$ cat src/rtl/param_adder_acc.sv
// param_adder_acc: pipelined ADD/ACC/SAT/SUB adder-accumulator with valid/ready on both sides.
// Latency: LATENCY cycles from accept to result (stage 1 computes, LATENCY-1 delay stages).
// Backpressure: a held result with out_ready low freezes every stage and acc, and drops in_ready.
module param_adder_acc #(
  parameter int WIDTH   = 4,
  parameter int LATENCY = 1
) (
  input  logic             tb_clk,
  input  logic             tb_rst,
  input  logic             enable,
  output logic             in_ready,
  input  logic [1:0]       mode,
  input  logic             clr,
  input  logic [WIDTH-1:0] a,
  input  logic [WIDTH-1:0] b,
  output logic [WIDTH:0]   sum,
  output logic             ovf,
  output logic             sum_valid,
  input  logic             out_ready
);

  localparam int RW = WIDTH + 1;
  localparam logic [RW-1:0] SAT_MAX = {1'b0, {WIDTH{1'b1}}};

  typedef enum logic [1:0] {
    MODE_ADD = 2'b00,
    MODE_ACC = 2'b01,
    MODE_SAT = 2'b10,
    MODE_SUB = 2'b11
  } mode_t;

  // One pipeline slot: result, its flag and whether it carries an item.
  typedef struct packed {
    logic          vld;
    logic          ovf;
    logic [RW-1:0] sum;
  } stage_t;

  // pipe[0] is the compute stage, pipe[LATENCY-1] drives the outputs.
  stage_t [LATENCY-1:0] pipe;
  stage_t               s1_nxt;

  mode_t         mode_sel;
  logic          stall;
  logic          accept;
  logic          clr_pend;
  logic          clr_eff;
  logic [RW-1:0] acc;
  logic [RW-1:0] acc_base;
  logic [RW-1:0] acc_nxt;
  logic [RW:0]   acc_res;
  logic [RW-1:0] a_ext;
  logic [RW-1:0] b_ext;
  logic [RW-1:0] add_res;
  logic [RW-1:0] sub_res;

  // The whole pipe freezes only when the output holds an unconsumed result.
  assign stall     = pipe[LATENCY-1].vld && !out_ready;
  assign in_ready  = !stall;
  assign accept    = enable && in_ready;
  assign mode_sel  = mode_t'(mode);

  // A clear seen while stalled is remembered and applied on the first moving edge.
  assign clr_eff   = clr || clr_pend;

  assign sum       = pipe[LATENCY-1].sum;
  assign ovf       = pipe[LATENCY-1].ovf;
  assign sum_valid = pipe[LATENCY-1].vld;

  // Shared arithmetic at full WIDTH+1 width; clear is applied before the ACC add.
  always_comb begin
    a_ext    = {1'b0, a};
    b_ext    = {1'b0, b};
    add_res  = a_ext + b_ext;
    sub_res  = a_ext - b_ext;
    acc_base = clr_eff ? '0 : acc;
    acc_res  = {1'b0, acc_base} + {1'b0, a_ext};
  end

  // Stage-1 result select by mode.
  always_comb begin
    s1_nxt     = '0;
    s1_nxt.vld = accept;
    case (mode_sel)
      MODE_ADD: begin
        s1_nxt.sum = add_res;
        s1_nxt.ovf = 1'b0;
      end
      MODE_ACC: begin
        s1_nxt.sum = acc_res[RW-1:0];
        s1_nxt.ovf = acc_res[RW];
      end
      MODE_SAT: begin
        if (add_res[WIDTH]) begin
          s1_nxt.sum = SAT_MAX;
          s1_nxt.ovf = 1'b1;
        end else begin
          s1_nxt.sum = add_res;
          s1_nxt.ovf = 1'b0;
        end
      end
      default: begin
        s1_nxt.sum = sub_res;
        s1_nxt.ovf = (a < b);
      end
    endcase
  end

  // Accumulator moves only on an accepted ACC item; a pending clear still zeroes it otherwise.
  always_comb begin
    acc_nxt = acc_base;
    if (accept && (mode_sel == MODE_ACC)) begin
      acc_nxt = acc_res[RW-1:0];
    end
  end

  // Accumulator and deferred-clear state; both hold while stalled except for latching clr.
  always_ff @(posedge tb_clk or posedge tb_rst) begin
    if (tb_rst) begin
      acc      <= '0;
      clr_pend <= 1'b0;
    end else if (stall) begin
      if (clr) begin
        clr_pend <= 1'b1;
      end
    end else begin
      acc      <= acc_nxt;
      clr_pend <= 1'b0;
    end
  end

  // Pipeline shift: valids always advance when unstalled, data loads only behind a valid item.
  always_ff @(posedge tb_clk or posedge tb_rst) begin
    if (tb_rst) begin
      pipe <= '0;
    end else if (!stall) begin
      pipe[0].vld <= s1_nxt.vld;
      if (s1_nxt.vld) begin
        pipe[0].sum <= s1_nxt.sum;
        pipe[0].ovf <= s1_nxt.ovf;
      end
      for (int i = 1; i < LATENCY; i++) begin
        pipe[i].vld <= pipe[i-1].vld;
        if (pipe[i-1].vld) begin
          pipe[i].sum <= pipe[i-1].sum;
          pipe[i].ovf <= pipe[i-1].ovf;
        end
      end
    end
  end

endmodule

$ cat config.mk
export PLATFORM = ihp-sg13g2
export DESIGN_NAME = param_adder_acc
export DESIGN_NICKNAME = d
export VERILOG_FILES = /design/src/rtl/param_adder_acc.sv
export SDC_FILE = /design/constraint.sdc
export NUM_CORES = 1
export LEC_CHECK = 0
export BUFFER_PORTS_ARGS = -buffer_cell sg13g2_buf_2
export CELL_PAD_IN_SITES_DETAIL_PLACEMENT = 1
export CELL_PAD_IN_SITES_GLOBAL_PLACEMENT = 1
export CORE_ASPECT_RATIO = 1.1
export CORE_MARGIN = 25
export CORE_UTILIZATION = 41
export CTS_BUF_LIST = sg13g2_buf_2
export DETAILED_ROUTE_END_ITERATION = 8
export GPL_ROUTABILITY_DRIVEN = 1
export GPL_TIMING_DRIVEN = 0
export PLACE_DENSITY = 0.83
export SYNTH_ARGS = -nofsm -noshare
export SYNTH_HDL_FRONTEND = slang
export SYNTH_SLANG_ARGS = --single-unit
export TNS_END_PERCENT = 100
$ cat constraint.sdc
create_clock -name tb_clk -period 1.1 [get_ports tb_clk]
set_input_delay 0 -clock tb_clk [delete_from_list [all_inputs] [get_ports tb_clk]]
set_output_delay 0 -clock tb_clk [all_outputs]
set_load 0.03 [all_outputs]
==> metrics, run 1 <==
post-synth cell types 38; CTS Buf Count 3; peak supply drop 1.69 mV; post-synthesis net count 207; Layout Cells excl Fill 242; footprint of the multi-input gates 1600 µm²; Antenna Cells 0; CTS tree built; vias in the first global route 1566; max-cap violations 0; Final HPWL DP roughly 4.9 mm; Initial Util 0.422; largest net degree at the start of global routing 9; FP Rows 21; clock transition at the registers of the reported paths approximately 90 ps; Crit. End Element flip-flop; PnR worst setup slack -63.2 ps; synthesized cell area 2440 µm²; critical path type reg2reg; CP max FO 6; First-pass DRT Iterations 4; antenna violations before repair 0; period utilization 1.06; Internal Power about 0.97 mW; CTS Buffer Depth 2; clock network power share 0.123; wl on Metal2 3.52 mm; Sequential Power Share 0.526; CTS Hold Bufs 0; Sink Count 13; PwrDens 454 nW/µm²; I/O Buffers 21; RD Place Congestion slightly below 0.5; post-synthesis mux area share 0.0446; largest family of logic cells by synthesized area simple AND/OR/NAND/NOR gates; violated checks setup timing; Die Y 131 µm; CP arrival ~1200 ps; DRC violations left 0; post-synth top area share 0.261; DR vias 1500; total gr overflow 0; H-Tree Depth 1; placed cell area 2740 µm²; post-layout util 0.520; total track usage 0.0514; Synth area leader dfrbpq_1; Slew headroom 0.900; Comb pwr share 0.352; number of max-fanout violations in the final report 0; required time of the critical path 1150 ps; first-pass GRT wire length 9.88 mm; P&R area growth vs syn 23.3%; root buffer cell buf_2; crit path time final 1160 ps; Final Instance Area around 3000 µm²; Final setup viols 7; Nets 258; endpoints failing hold 0; # fillers around 450; worst hold path class in2reg; Metal3 wire length 2.70 mm; Setup crit start kind flip-flop; status finished with violations; P_sw 0.399 mW; Clock Latency Late Sink about 180 ps; Register Area 646 µm²; Post-synth top flop dfrbpq_1; IO Count 23; share of cells above drive strength 1 0.281; vias per cell around 6.2; placed insts 224; XOR/XNOR share of the synthesized area 0.0416; Cells after Synth 192; routed wire length ~6.3 mm; Die Width 124 µm; wire per inst around 26 µm; drt first-iter violations slightly below 90; max-slew violations 0; worst-margin pin slew roughly 250 ps; Synth warnings 1; Synth Register Bits 13; Tap Count 0; wire length on Metal4 roughly 120 µm; Sw Share 0.292; Place WS -256 ps; compound-gate portion of the synthesized area 0.259; largest cells by area after synthesis dfrbpq_1 (26%), o21ai_1 (7.4%), a221oi_1 (5.3%); floorplan core area 5790 µm²; Layout Skew 3.17 ps; Mean Syn Cell Area 12.7 µm²; leak pwr 163 nW; RSZ-0062 raised after global routing yes; Fmax achieved 0.860 GHz; area share of and/or/nand/nor cells after synthesis 0.290; setup TNS -303 ps; post-route ant nets 0; die area between 15000 and 20000 µm²; register area share after synthesis 0.261
-- through the flow --
step | power (mW) | hold slack [ps]
3_3_place_gp | 1.13 | 203
4_1_cts | 1.35 | 11.4
6_report | 1.37 | 21.1
5_1_grt | 1.44 | 18.3
2_1_floorplan | 1.01 | 98.5
3_5_place_dp | 1.15 | 212
-- what timing repair did --
item	CTS	global route
pin swaps	11	9
resized for setup	17	10
setup buffers	10	6
endpoints found under the setup margin	10	9
hold endpoints to repair	0	0
-- layer usage --
metal	global-route usage	part of all wire	vias up
Metal2	0.133	0.56	694
Metal4	0	0.019	0
Metal3	0.0785	0.43	18
Metal1	-	-	788
Metal5	0	0	-
-- final timing paths --
path	startpoint	to	slack (ps)	depth (start not counted)
max	acc[0]$_DFFE_PP0N_	acc[3]$_DFFE_PP0N_	-60	6
min	enable	sum_valid$_DFFE_PP0N_	20	3
max reg2reg	acc[0]$_DFFE_PP0N_	acc[3]$_DFFE_PP0N_	-60	6
min reg2reg	sum[0]$_DFFE_PP0P_	sum[0]$_DFFE_PP0P_	310	2
max in group asynchronous	tb_rst	sum[2]$_DFFE_PP0P_	770	3
min in group asynchronous	tb_rst	acc[3]$_DFFE_PP0N_	220	3
-- layout by cell type, fill, tap and decap left out, drive strengths merged, types with 7 or more instances in the layout --
| cell | n |
|---|---|
| dfrbpq | 13 |
| inv | 24 |
| a221oi | 9 |
| nor3 | 11 |
| buf | 58 |
| a22oi | 9 |
| o21ai | 20 |
| a21oi | 14 |
| nand2 | 16 |
| nor2 | 14 |
| a21o | 7 |
-- registers in the layout, summed over array words and instances (netlist names) --
register   flops
ovf            1
acc            5
sum_valid      1
sum            5
clr_pend       1
-- cell families after synthesis --
group | after synthesis
compound gates | 59
xor+xnor | 7
buf+inv | 32
flops | 13
mux | 6
simple gates | 75
-- synth_stat cells (2+ instances only) --
| library cell | number |
|---|---|
| a21o_1 | 6 |
| a21oi_1 | 13 |
| a221oi_1 | 9 |
| a22oi_1 | 9 |
| and2_1 | 5 |
| buf_1 | 4 |
| buf_2 | 3 |
| dfrbpq_1 | 13 |
| inv_1 | 21 |
| inv_2 | 2 |
| mux2_1 | 6 |
| nand2_1 | 16 |
| nand2b_1 | 2 |
| nand2b_2 | 2 |
| nand3_1 | 6 |
| nand3b_1 | 2 |
| nor2_1 | 13 |
| nor3_1 | 9 |
| nor3_2 | 2 |
| nor4_1 | 2 |
| o21ai_1 | 20 |
| or2_1 | 6 |
| xnor2_1 | 4 |
| xor2_1 | 3 |
-- power groups by stage --
stage	clock, mW	sequential, mW	combinational (mW)
2_1_floorplan	0	0.766	0.244
3_3_place_gp	0	0.732	0.397
3_5_place_dp	0	0.733	0.413
4_1_cts	0.174	0.718	0.456
5_1_grt	0.191	0.721	0.523
6_report	0.168	0.718	0.480
-- worst max-delay path: stages, from the launching register on --
cell	delay [ps]
dfrbpq_2	220
a21o_2	170
a21oi_2	170
o21ai_1	130
mux2_1	170
nor2_2	40
nor4_2	140
-- area by class of cell --
type,instances,share of cell area
Multi-Input combinational cell,147,0.532
Clock inverter,1,0.00181
Buffer,8,0.0500
Timing Repair Buffer,47,0.148
Inverter,23,0.0446
Sequential cell,13,0.214
Clock buffer,3,0.00904
No activity file was read; power rests on OpenSTA's default activity.
==> inputs of run 2 (changes only) <==
CORE_ASPECT_RATIO = not set   (was 1.1)
CORE_UTILIZATION = 45   (was 41)
PLACE_DENSITY = 0.86   (was 0.83)
clock period = 1.35 ns   (was 1.1 ns; I/O delays follow)
==> metrics, run 2 (synthesis gave the netlist of run 1 again) <==
Slew headroom 0.887 (-0.0130); max-slew violations 0 (unchanged); share of cells above drive strength 1 0.185 (-0.0964); Die Width 124 µm (about the same); die area 15300 µm² (-5.5%); routed wire length 6.59 mm (+3.9%); CP Cell Sequence a21o_2, a21oi_2, o21ai_1, mux2_1, nor2_1, nor4_2; vias per cell 6.73 (+8.6%); Setup crit start kind flip-flop; Antenna Cells 0 (unchanged); Fmax achieved 0.791 GHz (-8.0%); CP max stage delay 260 ps (+40 ps); status finished clean; Worst Path Buf+Inv 0 (unchanged); slowest stage cell on the critical path dfrbpq_1; wire per inst 28.3 µm (+7.9%); first-pass GRT wire length 10.2 mm (+3.7%); setup TNS 0 ps (+303 ps); CTS Hold Bufs 0 (unchanged); required time of the critical path 1400 ps (+250 ps); Final HPWL DP 5.32 mm (+9.3%); drt first-iter violations 95 (+6.7%); CTS Buf Count 3 (unchanged); FP Rows 19 (-9.5%); Worst path top cell family by delay compound AO/OA/AOI/OAI gates; # fillers 418 (-6.7%); PnR worst setup slack 85.6 ps (+149 ps); peak supply drop 3.63 mV (+110%); number of max-fanout violations in the final report 0 (unchanged); CTS Buffer Depth 2 (unchanged); Die Y 124 µm (-5.6%); Hold Slack 7.34 ps (-13.8 ps); clock transition at the registers of the reported paths 90 ps (about the same); Sink Count 13 (unchanged); Nets 249 (-3.5%); H-Tree Depth 1 (unchanged); crit path time final 1260 ps (+101 ps); Total Power 1.08 mW (-21%); most common cell after layout, fill and taps aside buf_2; First-pass DRT Iterations 4 (unchanged); Tap Count 0 (unchanged); PwrDens 384 nW/µm² (-15%); Crit. End Element flip-flop; total track usage 0.0573 (+0.00585); total gr overflow 0 (unchanged); post-route ant nets 0 (unchanged); vias in the first global route 1548 (-1.1%); Place WS -49.1 ps (+207 ps); DRC violations left 0 (unchanged); P&R area growth vs syn 14.6%; period utilization 0.937 (-0.121); Layout Skew 4.21 ps (+1.04 ps); critical path type reg2reg; antenna violations before repair 0 (unchanged); biggest regs acc x5, sum x5; Clock Latency Late Sink 180 ps (about the same); CP arrival 1320 ps (+110 ps); Initial Util 0.466 (+0.0444); CP max FO 8 (+2); largest net degree at the start of global routing 9 (unchanged); worst hold path class in2reg; RD Place Congestion 0.466 (-3.3%); max-cap violations 0 (unchanged); IO Count 23 (unchanged); DR vias 1569 (+4.6%); worst-margin pin slew 283 ps (+32.6 ps); CTS tree built; post-layout util 0.534 (+0.0142); I/O Buffers 21 (unchanged); root buffer cell buf_2; Final setup viols 0 (-7); endpoints failing hold 0 (unchanged); leak pwr 138 nW (-16%); floorplan core area 5240 µm² (-9.5%); most frequent cells in the layout buf_2 (27), inv_1 (22), o21ai_1 (20)
[run 2: changes by cell type in the layout (fill, tap and decap cells not counted), sizes merged]
cell / before / now
buf: 58 / 49
[run 2: worst reg2reg max path: cells and delay by family, from the launching register on]
kind / cells / stage delay, ps
and+or+nand+nor: 2 / 200
DFF: 1 / 260
AOI/OAI and AO/OA: 3 / 520
muxes: 1 / 160
[run 2: what timing repair did]
item / in CTS / in global routing
pin swaps: 0 / 2
setup buffers: 0 / 7
resized for setup: 1 / 2
setup endpoints to repair: 2 / 6
[run 2: where the power goes]
group          switching [mW]  internal, mW
Clock                  0.0892        0.0473
Combinational           0.211         0.145
Sequential             0.0194         0.564
Total                   0.319         0.757
[run 2: through the flow]
stage	instances	cell area (µm²)
detailed placement	224	2710
finish	233	2800
global route	233	2800
CTS	228	2750
floorplan	192	2440
global placement	213	2630
[run 2: layout make-up]
cell class	count	area, µm²	area share
clock inverters	1	5.44	0.00194
flip-flops and latches	13	637	0.227
multi-input cells	147	1560	0.558
plain buffers	7	111	0.0395
clock buffers	3	27.2	0.00972
repair buffers	39	328	0.117
inverters	23	129	0.0460
[run 2: final timing paths]
path                            cells past startpoint          startpoint  slack, ps                     to
worst max-delay path                                6  acc[0]$_DFFE_PP0N_         90     acc[3]$_DFFE_PP0N_
worst min-delay path                                3              enable          7  sum_valid$_DFFE_PP0N_
worst max register to register                      6  acc[0]$_DFFE_PP0N_         90     acc[3]$_DFFE_PP0N_
worst min register to register                      1  acc[4]$_DFFE_PP0N_        320     acc[4]$_DFFE_PP0N_
max in group asynchronous                           3              tb_rst        980     sum[2]$_DFFE_PP0P_
min in group asynchronous                           3              tb_rst        220     acc[3]$_DFFE_PP0N_
[run 2: layer usage]
layer / global-route usage / wire length [µm] / up-vias
Metal1: - / - / 767
Metal2: 0.149 / 3680 / 740
Metal3: 0.0830 / 2630 / 60
Metal4: 0.00536 / 275 / 2
Metal5: 0 / 10 / -
==> inputs of run 3 (changes only) <==
CORE_UTILIZATION = 41   (was 45)
CTS_CLUSTER_SIZE = 7   (was not set)
PLACE_DENSITY = 0.83   (was 0.86)
clock period = 1.1 ns   (was 1.35 ns; I/O delays follow)
==> metrics, run 3 (synthesis gave the netlist of run 1 again) <==
status finished with violations; violated checks setup timing; required time of the critical path 1170 ps (-230 ps); RD Place Congestion 0.489 (+5.0%); vias per cell 6.24 (-7.4%); Sw Share 0.289 (-0.00817); Comb pwr share 0.354 (+0.023); Final HPWL DP 4.81 mm (-9.7%); Setup crit start kind flip-flop; max-cap violations 0 (unchanged); Slew headroom 0.905 (+0.0174); worst hold path class in2reg; max-slew violations 0 (unchanged); Sequential Power Share 0.527 (-0.015); critical path type reg2reg; I/O Buffers 21 (unchanged); die area 16200 µm² (+5.8%); IO Count 23 (unchanged); CTS tree built; Die Width 127 µm (+2.8%); PnR worst setup slack -50.4 ps (-136 ps); CP max stage delay 250 ps (about the same); most common cell after layout, fill and taps aside buf_2; root buffer cell buf_2; number of max-fanout violations in the final report 0 (unchanged); slowest stage cell on the critical path a221oi_1; CTS Hold Bufs 0 (unchanged); floorplan core area 5770 µm² (+10%); FP Rows 20 (+1); total track usage 0.0527 (-0.00453); Final setup viols 4 (+4); H-Tree Depth 1 (unchanged); Crit. End Element flip-flop; period utilization 1.05 (+0.109); worst-margin pin slew 239 ps (-43.7 ps); crit path time final 1150 ps (-114 ps); share of cells above drive strength 1 0.287 (+0.102); wire per inst 25.9 µm (-8.6%); Antenna Cells 0 (unchanged); CP arrival 1220 ps (-100 ps); CP max FO 5 (-3); PwrDens 448 nW/µm² (+17%); antenna violations before repair 0 (unchanged); DRC violations left 0 (unchanged); Fmax achieved 0.869 GHz (+9.9%); Layout Skew 2.50 ps (-1.71 ps); biggest regs acc x5, sum x5; DR vias 1522 (-3.0%); routed wire length 6.31 mm (-4.2%); peak supply drop 2.31 mV (-36%); Internal Power 0.972 mW (+28%); Sink Count 13 (unchanged); P&R area growth vs syn 25.0%; clock network power share 0.119 (-0.008); P_sw 0.395 mW (+24%); Clock Latency Late Sink 180 ps (about the same); Place WS -277 ps (-228 ps); endpoints failing hold 0 (unchanged); Nets 260 (+4.4%); largest net degree at the start of global routing 9 (unchanged); clock transition at the registers of the reported paths 80 ps (about the same); most frequent cells in the layout buf_2 (34), inv_1 (22), o21ai_1 (20); CTS Buf Count 3 (unchanged); First-pass DRT Iterations 4 (unchanged); vias in the first global route 1549 (+0.065%); drt first-iter violations 96 (+1.1%); RSZ-0062 raised after global routing yes; first-pass GRT wire length 9.66 mm (-5.7%); post-route ant nets 0 (unchanged); CP Cell Sequence a21o_2, a221oi_1, buf_1, o21ai_1, nand3b_1, a21o_1, a22oi_1; Tap Count 0 (unchanged); CTS Buffer Depth 2 (unchanged); Total Power 1.37 mW (+27%); Initial Util 0.423 (-0.0428); Die Y 127 µm (+2.8%); total gr overflow 0 (unchanged); leak pwr 164 nW (+19%)
[run 3: changes by cell type in the layout (fill, tap and decap cells not counted), sizes merged]
cell / previous run / this run
buf: 49 / 60
[run 3: final timing paths]
path,slack (ps),startpoint,cells after the start,end
worst min register to register,310,acc[4]$_DFFE_PP0N_,1,acc[4]$_DFFE_PP0N_
worst max-delay path,-50,acc[0]$_DFFE_PP0N_,7,sum[4]$_DFFE_PP0P_
min in group asynchronous,230,tb_rst,3,acc[1]$_DFFE_PP0N_
worst max register to register,-50,acc[0]$_DFFE_PP0N_,7,sum[4]$_DFFE_PP0P_
worst min-delay path,20,enable,3,sum_valid$_DFFE_PP0N_
max in group asynchronous,770,tb_rst,3,acc[0]$_DFFE_PP0N_
[run 3: repair_timing]
action / in CTS / in global routing
pin swaps: 6 / 19
setup buffers: 11 / 6
endpoints found under the setup margin: 10 / 10
resized for setup: 17 / 16
[run 3: worst max-delay path, delay by kind of cell, from the launching register on]
kind,cells,cell delay (ps)
AO/OA/AOI/OAI,5,640
flip-flops,1,230
buffers and inverters,1,130
AND/OR/NAND/NOR,1,50
[run 3: layout make-up]
class                           instances  area [µm²]
Timing Repair Buffer                   49         468
Multi-Input combinational cell        147        1610
Clock buffer                            3        27.2
Inverter                               23         132
Buffer                                  8         167
Clock inverter                          1        5.44
Sequential cell                        13         646
Fill cell                             428        2720
[run 3: power groups by stage]
| stage | Clock [mW] | Sequential (mW) | Combinational (mW) |
|---|---|---|---|
| after global routing | 0.183 | 0.724 | 0.524 |
| after detailed placement | 0 | 0.733 | 0.412 |
| after CTS | 0.166 | 0.720 | 0.450 |
| after global placement | 0 | 0.732 | 0.396 |
| final | 0.162 | 0.721 | 0.484 |
| after floorplan | 0 | 0.766 | 0.244 |
[run 3: stage by stage]
stage	cell area, µm²	hold slack [ps]	TNS (ps)	utilization	cells
2_1_floorplan	2470	98.5	0	-	192
3_3_place_gp	2660	208	-540	0.461	213
3_5_place_dp	2740	212	-1680	0.475	224
4_1_cts	2920	13.6	-11.2	0.505	238
5_1_grt	3050	18.2	-385	0.529	244
6_report	3050	17.6	-107	0.529	244
[run 3: per-layer routing]
metal | GRT usage | routed length [µm] | vias to the layer above
Metal5 | 0 | 0 | -
Metal4 | 0.00292 | 254 | 0
Metal1 | - | - | 789
Metal2 | 0.132 | 3360 | 695
Metal3 | 0.0819 | 2700 | 38
